<file path="config.mk">
export PLATFORM = asap7
export DESIGN_NAME = occupancy_counter_flat
export DESIGN_NICKNAME = d
export VERILOG_FILES = /design/src/rtl/occupancy_counter_if.sv /design/src/rtl/occupancy_counter.sv /design/src/flat_wrapper.sv
export SDC_FILE = /design/constraint.sdc
export NUM_CORES = 1
export LEC_CHECK = 0
export ABC_AREA = 1
export BUFFER_PORTS_ARGS = -buffer_cell BUFx2_ASAP7_75t_R
export CAP_MARGIN = 10
export CORE_ASPECT_RATIO = 1.25
export CORE_UTILIZATION = 40
export CORNER = TC
export CTS_CLUSTER_DIAMETER = 20
export CTS_CLUSTER_SIZE = 16
export DETAILED_ROUTE_END_ITERATION = 16
export SLEW_MARGIN = 20
export SYNTH_ARGS = -nofsm -noshare
export SYNTH_HDL_FRONTEND = slang
export SYNTH_SLANG_ARGS = --single-unit
</file>
<file path="constraint.sdc">
# times in ps, capacitances in fF
create_clock -name clk -period 1250 [get_ports clk]
set_clock_uncertainty 5 [all_clocks]
set_input_delay 125 -clock clk [delete_from_list [all_inputs] [get_ports clk]]
set_output_delay 125 -clock clk [all_outputs]
set_load 5 [all_outputs]
</file>
<file path="src/rtl/occupancy_counter_if.sv">
// Event inputs and registered status outputs of the parking-lot occupancy counter.
interface occupancy_counter_if;
  logic       car_enter;
  logic       car_exit;
  logic       clr;
  logic [6:0] count;
  logic [6:0] spaces;
  logic [3:0] bcd_tens;
  logic [3:0] bcd_ones;
  logic       full;
  logic       empty;
  logic       err_over;
  logic       err_under;

  modport master (
    output car_enter, car_exit, clr,
    input  count, spaces, bcd_tens, bcd_ones, full, empty, err_over, err_under
  );

  modport slave (
    input  car_enter, car_exit, clr,
    output count, spaces, bcd_tens, bcd_ones, full, empty, err_over, err_under
  );
endinterface

</file>
<file path="src/rtl/occupancy_counter.sv">
// Saturating parking-lot occupancy counter driven by edge-detected enter/exit pulses.
// Every output is registered and derived from the same next-count value.
module occupancy_counter #(
  parameter int unsigned CAPACITY = 99
) (
  input logic                clk,
  input logic                reset_n,
  occupancy_counter_if.slave bus
);

  localparam logic [6:0] Cap = 7'(CAPACITY);

  if (CAPACITY < 1 || CAPACITY > 99) begin : g_cap_check
    $error("occupancy_counter: CAPACITY must be in 1..99");
  end

  logic       enter_d, exit_d;
  logic       ev_in, ev_out;
  logic [6:0] count_q, count_next;
  logic [6:0] spaces_q;
  logic [3:0] tens_q, ones_q, tens_next, ones_next;
  logic       full_q, empty_q;
  logic       err_over_q, err_over_next;
  logic       err_under_q, err_under_next;
  logic [6:0] rem;

  assign ev_in  = bus.car_enter & ~enter_d;
  assign ev_out = bus.car_exit & ~exit_d;

  always_comb begin
    count_next     = count_q;
    err_over_next  = err_over_q;
    err_under_next = err_under_q;
    if (bus.clr) begin
      count_next     = 7'd0;
      err_over_next  = 1'b0;
      err_under_next = 1'b0;
    end else if (ev_in && ev_out) begin
      // Simultaneous entry and exit cancel out, even at the bounds.
      count_next = count_q;
    end else if (ev_in) begin
      if (count_q == Cap) begin
        err_over_next = 1'b1;
      end else begin
        count_next = count_q + 7'd1;
      end
    end else if (ev_out) begin
      if (count_q == 7'd0) begin
        err_under_next = 1'b1;
      end else begin
        count_next = count_q - 7'd1;
      end
    end
  end

  // Repeated subtraction; nine steps cover the whole 0..99 range.
  always_comb begin
    tens_next = 4'd0;
    rem       = count_next;
    for (int i = 0; i < 9; i++) begin
      if (rem >= 7'd10) begin
        rem       = rem - 7'd10;
        tens_next = tens_next + 4'd1;
      end
    end
    ones_next = rem[3:0];
  end

  always_ff @(posedge clk or negedge reset_n) begin
    if (!reset_n) begin
      enter_d     <= 1'b0;
      exit_d      <= 1'b0;
      count_q     <= 7'd0;
      spaces_q    <= Cap;
      tens_q      <= 4'd0;
      ones_q      <= 4'd0;
      full_q      <= 1'b0;
      empty_q     <= 1'b1;
      err_over_q  <= 1'b0;
      err_under_q <= 1'b0;
    end else begin
      // History is kept across clr so a held input cannot retrigger.
      enter_d     <= bus.car_enter;
      exit_d      <= bus.car_exit;
      count_q     <= count_next;
      spaces_q    <= Cap - count_next;
      tens_q      <= tens_next;
      ones_q      <= ones_next;
      full_q      <= (count_next == Cap);
      empty_q     <= (count_next == 7'd0);
      err_over_q  <= err_over_next;
      err_under_q <= err_under_next;
    end
  end

  assign bus.count     = count_q;
  assign bus.spaces    = spaces_q;
  assign bus.bcd_tens  = tens_q;
  assign bus.bcd_ones  = ones_q;
  assign bus.full      = full_q;
  assign bus.empty     = empty_q;
  assign bus.err_over  = err_over_q;
  assign bus.err_under = err_under_q;

endmodule

</file>
<file path="src/flat_wrapper.sv">
// flat-port wrapper written by rule: the top's interface ports become plain ports
module occupancy_counter_flat 
#(
  parameter int unsigned CAPACITY = 99
)
  (clk, reset_n, bus_car_enter, bus_car_exit, bus_clr, bus_count, bus_spaces, bus_bcd_tens, bus_bcd_ones, bus_full, bus_empty, bus_err_over, bus_err_under);
  occupancy_counter_if bus_i ();
  input logic clk;
  input logic reset_n;
  input wire logic [$bits(bus_i.car_enter)-1:0] bus_car_enter;
  input wire logic [$bits(bus_i.car_exit)-1:0] bus_car_exit;
  input wire logic [$bits(bus_i.clr)-1:0] bus_clr;
  output wire logic [$bits(bus_i.count)-1:0] bus_count;
  output wire logic [$bits(bus_i.spaces)-1:0] bus_spaces;
  output wire logic [$bits(bus_i.bcd_tens)-1:0] bus_bcd_tens;
  output wire logic [$bits(bus_i.bcd_ones)-1:0] bus_bcd_ones;
  output wire logic [$bits(bus_i.full)-1:0] bus_full;
  output wire logic [$bits(bus_i.empty)-1:0] bus_empty;
  output wire logic [$bits(bus_i.err_over)-1:0] bus_err_over;
  output wire logic [$bits(bus_i.err_under)-1:0] bus_err_under;
  assign bus_i.car_enter = bus_car_enter;
  assign bus_i.car_exit = bus_car_exit;
  assign bus_i.clr = bus_clr;
  assign bus_count = bus_i.count;
  assign bus_spaces = bus_i.spaces;
  assign bus_bcd_tens = bus_i.bcd_tens;
  assign bus_bcd_ones = bus_i.bcd_ones;
  assign bus_full = bus_i.full;
  assign bus_empty = bus_i.empty;
  assign bus_err_over = bus_i.err_over;
  assign bus_err_under = bus_i.err_under;
  occupancy_counter #(.CAPACITY(CAPACITY)) u_core (.clk(clk), .reset_n(reset_n), .bus(bus_i));
endmodule
</file>
## Word level (Yosys, flattened, before mapping)

Cells that the tools add are included.

- Magnitude comparators: 9
- Reduce and logical (&&, ||, !) cells: 9
- Add/sub/neg operators: 20
- Bitwise logic cells: 4
- Mux-type cells: 33
- Equality and inequality tests: 4

Operators by type and width:

| kind | count |
|---|---|
| two-way mux 7 bit | 14 |
| >= comparator 7 x 4 -> 1 bit, second input constant | 9 |
| subtractor 7 x 4 -> 7 bit, second input constant | 8 |
| two-way mux 4 bit | 9 |
| adder 4 x 1 -> 4 bit, second input constant | 7 |
| == test 7 bit, second input constant | 2 |
| zero test 7 bit | 2 |
| two-way mux 1 bit | 10 |
| nonzero test 2 bit | 4 |
| adder 7 x 1 -> 7 bit, second input constant | 1 |
| subtractor 7 x 1 -> 7 bit, second input constant | 1 |
| subtractor 7 bit, first input constant | 1 |
| inequality test 2 bit, second input constant | 2 |
| AND reduction 4 bit | 1 |
| subtractor 4 bit, second input constant | 1 |
| AND reduction 3 bit | 1 |
| adder 1 x 1 -> 2 bit, second input constant | 1 |
| bitwise AND 1 bit | 2 |
| inverter 1 bit | 2 |
| logical AND 1 bit | 1 |

- Bits of input ports: 5
- Output and inout port bits: 26
- Flip-flop bits (word level): 28
- Word-level logic and storage cells: 89

## Longest topological paths before layout

Gate-level depths: netlist of run 1.

- Depth after elaboration: 24
- Depth in mapped cells: 42
- Gate-level depth less buffers: 40

## Worst setup path after synthesis of run 1

OpenSTA, ideal clock, no wires.

- Path kind: input to register
- From: in bus_car_enter
- To: reg u_core.ones_q[2], in the netlist u_core.bus.bcd_ones[2]
- Library setup time: 20.7 ps
- Required time: 1224.3 ps
- Arrival: 1031.4 ps
- Setup slack: 193.0 ps
- Cell stages on the path: 38
- Path buffers: 2
- Cells stage by stage: NAND2x2 INVx2 BUFx3 NOR2x1 AND2x2 AOI21x1 AOI21x1 BUFx4f OAI21x1 NAND3x2 NAND2x1 OAI21x1 AOI21x1 NAND2x2 INVx3 OAI21x1 OAI21x1 XNOR2x2 (+2 left out) NOR2x2 NOR2x1 NOR2x1 OAI21x1 OAI21x1 AOI21x1 OAI21x1 XOR2x1 OAI21x1 AO21x2 AOI21x1 INVx3 OA21x2 NOR2x2 INVx2 OAI21x1 NOR2x1 NOR2x2

- Word-level cells in the longest chain between the ends: 22
- Elaborated cells on any way between the ends: 32
- Classes of those cells: 9 x add/sub; 9 x order compare; 12 x mux; 1 x bitwise; 1 x reduce/logical

Ends and longest elaborated chain:

| what | line | source |
|---|---|---|
| start: declaration | flat_wrapper.sv:10 | `input wire logic [$bits(bus_i.car_enter)-1:0] bus_car_enter;` |
| bitwise AND 1 bit * | occupancy_counter.sv:27 | `assign ev_in = bus.car_enter & ~enter_d;` |
| two-way mux 7 bit or logical AND 1 bit (tied branches) | occupancy_counter.sv:41, occupancy_counter.sv:38 |  |
| two-way mux 7 bit * | occupancy_counter.sv:38 | `end else if (ev_in && ev_out) begin` |
| two-way mux 7 bit * | occupancy_counter.sv:34 | `if (bus.clr) begin` |
| net u_core.count_next[1] | occupancy_counter.sv:19 | `logic [6:0] count_q, count_next;` |
| subtractor 7 x 4 -> 7 bit or >= comparator 7 x 4 -> 1 bit (tied branches) | occupancy_counter.sv:62, occupancy_counter.sv:61 |  |
| two-way mux 7 bit * | occupancy_counter.sv:61 | `if (rem >= 7'd10) begin` |
| subtractor 7 x 4 -> 7 bit or >= comparator 7 x 4 -> 1 bit (tied branches) | occupancy_counter.sv:62, occupancy_counter.sv:61 |  |
| (+8 left out) | -- |  |
| two-way mux 7 bit * | occupancy_counter.sv:61 |  |
| subtractor 7 x 4 -> 7 bit or >= comparator 7 x 4 -> 1 bit (tied branches) | occupancy_counter.sv:62, occupancy_counter.sv:61 |  |
| two-way mux 7 bit * | occupancy_counter.sv:61 |  |
| subtractor 7 x 4 -> 7 bit or >= comparator 7 x 4 -> 1 bit (tied branches) | occupancy_counter.sv:62, occupancy_counter.sv:61 |  |
| two-way mux 7 bit * | occupancy_counter.sv:61 |  |
| >= comparator 7 x 4 -> 1 bit or subtractor 4 bit (tied branches) | occupancy_counter.sv:61, occupancy_counter.sv:62 |  |
| two-way mux 4 bit * | occupancy_counter.sv:61 |  |
| net u_core.rem[2] | occupancy_counter.sv:25 | `logic [6:0] rem;` |
| end signal: assignment | occupancy_counter.sv:88 | `ones_q <= ones_next;` |
| end: declaration | occupancy_counter.sv:21 | `logic [3:0] tens_q, ones_q, tens_next, ones_next;` |

The timed path passes the listed nets; every way through them passes the cells marked *.
A chain may end at the register's enable or synchronous reset.

## Final worst setup path of run 1

Ends and elaborated chain as after synthesis.

==> results.tsv, run 1 <==
metric	value	unit
height of the die	14.6	µm
Critical Path Start	bus_car_enter	
gpl congestion	0.550	
ratio of cells with drive above 1 in the final layout	22.4	%
HP Start	u_core.bus.err_under	
routed via count	3546	
outcome	completed	
cell mode on critical path	OAI21x1	
number of global-route vias before repair	3328	
worst min path class	flop to flop	
clk buf depth	2	
Max Slew Vio Count	0	
Worst Path Max Fanout	11	
Final ANT Viol Nets	0	
Slew headroom	61.7	%
site row count	46	
Detailed Place HPWL	784	µm
Core ar.	125	µm²
number of nets in the layout	501	
drt first pass iters	2	
total placed cells including tap cells	583	
Avg Vias per Cell	6.04	
Fin. Hold Viols	0	
global-route wire length before repair	1.53	mm
measured slew at the worst slew-check pin	123	ps
# H-tree levels	1	
Max Cap Viol	0	
Final Instance Area	56.4	µm²
Crit path largest cell delay	54	ps
Post-Syn Instances	444	
# hold bufs at CTS	0	
Setup violations, final	0	
ANT cells	0	
Post-DP Area	56.0	µm²
I/O pins	31	
critical path launch point type	input port	
Avg Inst Size Synth	0.115	µm²
Yosys cell types	36	
worst r2r src	u_core.enter_d	
final wirelength	900	µm
RSZ-0062 raised after global routing	no	
Iter 0 DRT Violations	59	
setup TNS	0	ps
Slowest cell on crit path	XNOR2x2	
clock latency on the worst-skew pair	56	ps
Post-CTS Resized	0	
die area	177	µm²
crit path time final	1127	ps
drt drc	0	
Area Overhead vs Synth	10.8	%
Root Buffer	BUFx4	
Initial Utilization	40.8	%
Critical Path End Type	flop	
worst path arrival time	1160	ps
largest net degree at the start of global routing	27	
post-synthesis sequential element count	26	
Setup CP Type	input port to flop	
WP data required	1283	ps
area of the mapped netlist	50.9	µm²
# Post-CTS Setup Buffers	0	
ys async rst share	100	%
Overflow after GRT	0	
Seq/Total Area, Yosys	19.4	%
CTS tree	done	
synth warn	1	
Total GRT Usage	6.50	%
final period utilization	90.2	%
IO Port Bufs	30	
Top FF cell, synth	DFFASRHQNx1	
Final Non-Filler Cells	587	
CTS buffer count	3	
drt wl/cell	1.53	µm
Die X	12.1	µm
clk slew on worst S/H paths	29	ps
Peak Freq	0.887	GHz
clk sinks	26	
## per-layer routing
layer | vias up | wire length, µm | track usage [%]
M7 | - | 0 | 0
M6 | 0 | 0 | 0
M5 | 0 | 21 | 1.82
M4 | 17 | 32 | 0.627
M3 | 109 | 503 | 14.8
M2 | 1946 | 343 | 13.8
M1 | 1474 | - | -
## critical path: cells and delay by family
kind            cells  cell delay, ps
buf+inv             5             102
compound gates     17             501
xor+xnor            2             101
simple gates       13             318
## registers in the layout (all words and copies together) (netlist names)
signal                flops
u_core.bus.empty          1
u_core.bus.err_over       1
u_core.bus.full           1
u_core.bus.bcd_ones       3
u_core.bus.spaces         6
u_core.bus.count          7
u_core.enter_d            1
u_core.bus.bcd_tens       4
u_core.bus.err_under      1
u_core.exit_d             1
## cell families (layout without fill, tap and decap cells)
group	after synthesis	after routing	synth area share, %
flops	26	26	19.4
xor+xnor	24	24	7.62
buf+inv	97	123	9.83
other cells	1	26	0.0860
compound gates	128	128	28.9
simple gates	168	168	34.1
## synth_stat cells (4+ instances only)
| cell type | instances | area share, % |
|---|---|---|
| OAI21x1 | 48 | 11 |
| INVx1 | 77 | 6.6 |
| AOI21x1 | 48 | 11 |
| AND2x2 | 14 | 2.4 |
| DFFASRHQNx1 | 26 | 19 |
| NOR2x1 | 54 | 9.3 |
| NOR3x1 | 5 | 1.6 |
| NAND3x1 | 12 | 3.8 |
| XOR2x2 | 21 | 6.6 |
| INVx2 | 7 | 0.80 |
| NAND2x2 | 9 | 2.6 |
| AOI211x1 | 4 | 1.4 |
| NOR2x2 | 7 | 2.0 |
| INVx3 | 4 | 0.57 |
| NAND2x1 | 56 | 9.6 |
| AO21x1 | 16 | 2.8 |
| OA21x2 | 6 | 1.2 |
## cell type report
class,count,area [µm²]
Tie cell,26,1.14
Clock buffer,3,0.306
Inverter,89,4.16
Timing Repair Buffer,30,2.19
Sequential cell,26,9.86
Fill cell,694,68.4
Multi-Input combinational cell,320,36.0
Clock inverter,1,0.0729
Tap cell,92,2.68
## cell usage in the layout (no fill, tap or decap), drive strengths merged, types with 6 or more instances in the layout
master,count
AND2,14
AO21,18
AOI21,48
NAND2,65
TIEHI,26
OA21,6
BUF,33
NAND3,14
NOR2,61
INV,90
XOR2,22
OAI21,48
DFFASRHQN,26
## worst paths after layout
kind,cells after the start,end,slack [ps]
setup / recovery,37,u_core.bus.bcd_ones[2],123
hold / removal,2,u_core.bus.err_under,65
setup reg to reg,36,u_core.bus.bcd_ones[2],140
hold reg to reg,2,u_core.bus.err_under,65
max in group asynchronous,1,u_core.bus.spaces[6],1099
min in group asynchronous,1,u_core.bus.count[4],76
## through the flow
| step | hold slack, ps | worst slack, ps | util (%) |
|---|---|---|---|
| floorplan | 89.5 | 193 | - |
| global placement | 67.1 | 87.8 | 44.9 |
| detailed placement | 67.6 | 65.3 | 44.9 |
| CTS | 64.4 | 127 | 45.2 |
| global route | 64.0 | 70.4 | 45.2 |
| finish | 65.5 | 123 | 45.2 |
Power of run 1 is not shown: default switching activity piles up to over one toggle a cycle in this logic, so the estimate is an artifact.
==> run 2: changes to the inputs <==
- ABC_AREA: 1 -> default
==> results.tsv, run 2 <==
metric	value	unit	change
Total GRT Usage	6.33	%	-0.18 points
Top FF cell, synth	DFFASRHQNx1		
clk sinks	26		unchanged
reg2reg setup slack	754	ps	+615 ps
Max Slew Vio Count	0		unchanged
outcome	completed		
clk buf depth	2		unchanged
most frequent cells in the layout	33 x BUFx2, 31 x INVx1, 26 x DFFASRHQNx1, 26 x TIEHIx1, 18 x AND2x2		
Yosys cell types	34		-5.6%
Post-Syn Instances	221		-50%
Core ar.	67.9	µm²	-46%
worst r2r src	u_core.bus.count[1]		
commonest non-fill, non-tap cell in the layout	BUFx2		
Setup WS post-layout	754	ps	+632 ps
cell with the most instances after synthesis	INVx1		
power per cell area	1250	nW/µm²	
Synth area leader	DFFASRHQNx1		
IO Port Bufs	30		unchanged
Area Overhead vs Synth	13.8	%	
fillers	361		-48%
WHS Path Cells	2		unchanged
Setup CP Type	flop to flop		
VDD IR max	0.368	mV	
clk slew on worst S/H paths	41	ps	+12 ps
worst path arrival time	540	ps	-620 ps
r2r worst-path depth	9		-75%
drt wl/cell	1.67	µm	+8.9%
Root Buffer	BUFx2		
clock latency on the worst-skew pair	50	ps	-6 ps
ANT cells	0		unchanged
largest cells by area after synthesis	DFFASRHQNx1 35%, AND2x2 5.6%, INVx1 4.9%, AO21x1 4.7%, OA21x2 4.4%		
Seq/Total Area, Yosys	35.3	%	+16 points
Post-CTS Resized	0		unchanged
Detailed Place HPWL	391	µm	-50%
number of nets in the layout	266		-47%
number of global-route vias before repair	1928		-42%
height of the die	11.3	µm	-22%
Avg Inst Size Synth	0.126	µm²	+10%
critical path launch point type	flop		
Final Total Pwr	0.0398	mW	
Slew headroom	56.6	%	-5.1 points
RSZ-0062 raised after global routing	no		
post-synthesis sequential element count	26		unchanged
Critical Path End Type	flop		
crit path time final	496	ps	-632 ps
final wirelength	546	µm	-39%
CTS buffer count	3		unchanged
Iter 0 DRT Violations	85		+44%
measured slew at the worst slew-check pin	139	ps	+16.4 ps
synth warn	1		unchanged
Peak Freq	2.02	GHz	+130%
global-route wire length before repair	888	µm	-42%
worst min path class	flop to flop		
Final ANT Viol Nets	0		unchanged
# H-tree levels	1		unchanged
Setup violations, final	0		unchanged
routed via count	2165		-39%
Fin. Hold Viols	0		unchanged
area of the mapped netlist	27.9	µm²	-45%
# Post-CTS Setup Buffers	0		unchanged
max reg flops	7		unchanged
I/O pins	31		unchanged
# hold bufs at CTS	0		unchanged
Synth top cells by count	31 x INVx1, 26 x DFFASRHQNx1, 18 x AND2x2, 15 x AO21x1, 13 x BUFx2		
gpl congestion	0.502		-8.7%
WP data required	1295	ps	+12 ps
drt first pass iters	3		+1
ys async rst share	100	%	unchanged
ratio of cells with drive above 1 in the final layout	31.3	%	+8.8 points
Hold Path End	u_core.bus.err_over		
Overflow after GRT	0		unchanged
setup TNS	0	ps	unchanged
drt drc	0		unchanged
final period utilization	39.6	%	-51 points
die area	107	µm²	-39%
Avg Vias per Cell	6.62		+9.6%
CTS tree	done		
site row count	34		-26%
dpl ws	710	ps	+645 ps
Initial Utilization	41.1	%	+0.31 points
Max Cap Viol	0		unchanged
Worst Path Max Fanout	14		+3
HP Start	u_core.bus.err_over		
Pleak	25.9	nW	
Worst R2R End	u_core.bus.bcd_ones[1]		
share of the synthesized area in the top cell type	35.3	%	+16 points
Die X	9.47	µm	-22%
largest net degree at the start of global routing	27		unchanged
## run 2: how the worst max path moves through the flow
stage                                  end  depth (start not counted)           startpoint
finish              u_core.bus.bcd_ones[1]                          9  u_core.bus.count[1]
global route        u_core.bus.bcd_ones[1]                          9  u_core.bus.count[1]
CTS                 u_core.bus.bcd_ones[3]                          9  u_core.bus.count[2]
detailed placement  u_core.bus.bcd_ones[2]                         10        bus_car_enter
global placement    u_core.bus.bcd_ones[2]                         10        bus_car_enter
floorplan           u_core.bus.bcd_tens[0]                         10        bus_car_enter
## run 2: power breakdown
group / internal, mW / leakage (nW) / total [mW] / switching, mW
combinational: 0.00454 / 21.6 / 0.0120 / 0.00743
sequential: 0.0173 / 4.11 / 0.0182 / 0.000845
clock: 0.00253 / 0.205 / 0.00959 / 0.00706
total: 0.0244 / 25.9 / 0.0398 / 0.0153
## run 2: metrics by stage
step / instance area (µm²) / hold slack, ps / util [%] / std cells
after floorplan: 29.0 / 64.3 / - / 246
after global placement: 31.6 / 67.1 / 46.5 / 324
after detailed placement: 31.6 / 67.7 / 46.5 / 324
after CTS: 31.8 / 64.0 / 46.8 / 327
after global routing: 31.8 / 62.7 / 46.8 / 327
final: 31.8 / 63.6 / 46.8 / 327
## run 2: metal layers
metal | routed length (µm) | up-vias | part of all wire, % | global-route usage, %
M6 | 0 | 0 | 0 | 0
M3 | 281 | 112 | 51 | 13.5
M5 | 22 | 0 | 4.0 | 2.30
M1 | - | 822 | - | -
M7 | 0 | - | 0 | 0
M4 | 39 | 24 | 7.1 | 1.16
M2 | 202 | 1207 | 37 | 13.7
## run 2: cell families (layout without fill, tap and decap cells)
kind of cell | Yosys count | in the layout | share of synthesized area (%)
AND/OR/NAND/NOR | 78 | 78 | 26.6
adder cells (fa/ha/maj) | 2 | 2 | 0.940
other | 1 | 26 | 0.157
flip-flops | 26 | 26 | 35.3
buffers and inverters | 53 | 66 | 11.1
XOR/XNOR | 6 | 6 | 3.50
AO/OA/AOI/OAI | 55 | 55 | 22.4
## run 2: final cells by class
cell class                 count  area (µm²)  share of cell area (%)
sequential                    26        9.86                    31.0
tap                           68        1.98                    6.24
clock buffer                   3       0.219                   0.688
tie                           26        1.14                    3.58
inverter                      33        1.47                    4.64
multi-input combinational    141        14.9                    46.9
timing repair buffer          30        2.19                    6.88
## run 2: worst max-delay path: stages (launching register included)
cell         delay, ps
DFFASRHQNx1         96
AND4x1              49
OA211x2             47
OR3x1               32
NAND3x1             56
INVx1               66
AND2x2              39
AO221x1             27
OA211x2             36
OR4x1               36
Note: power is estimated with default switching activity, not from simulation.
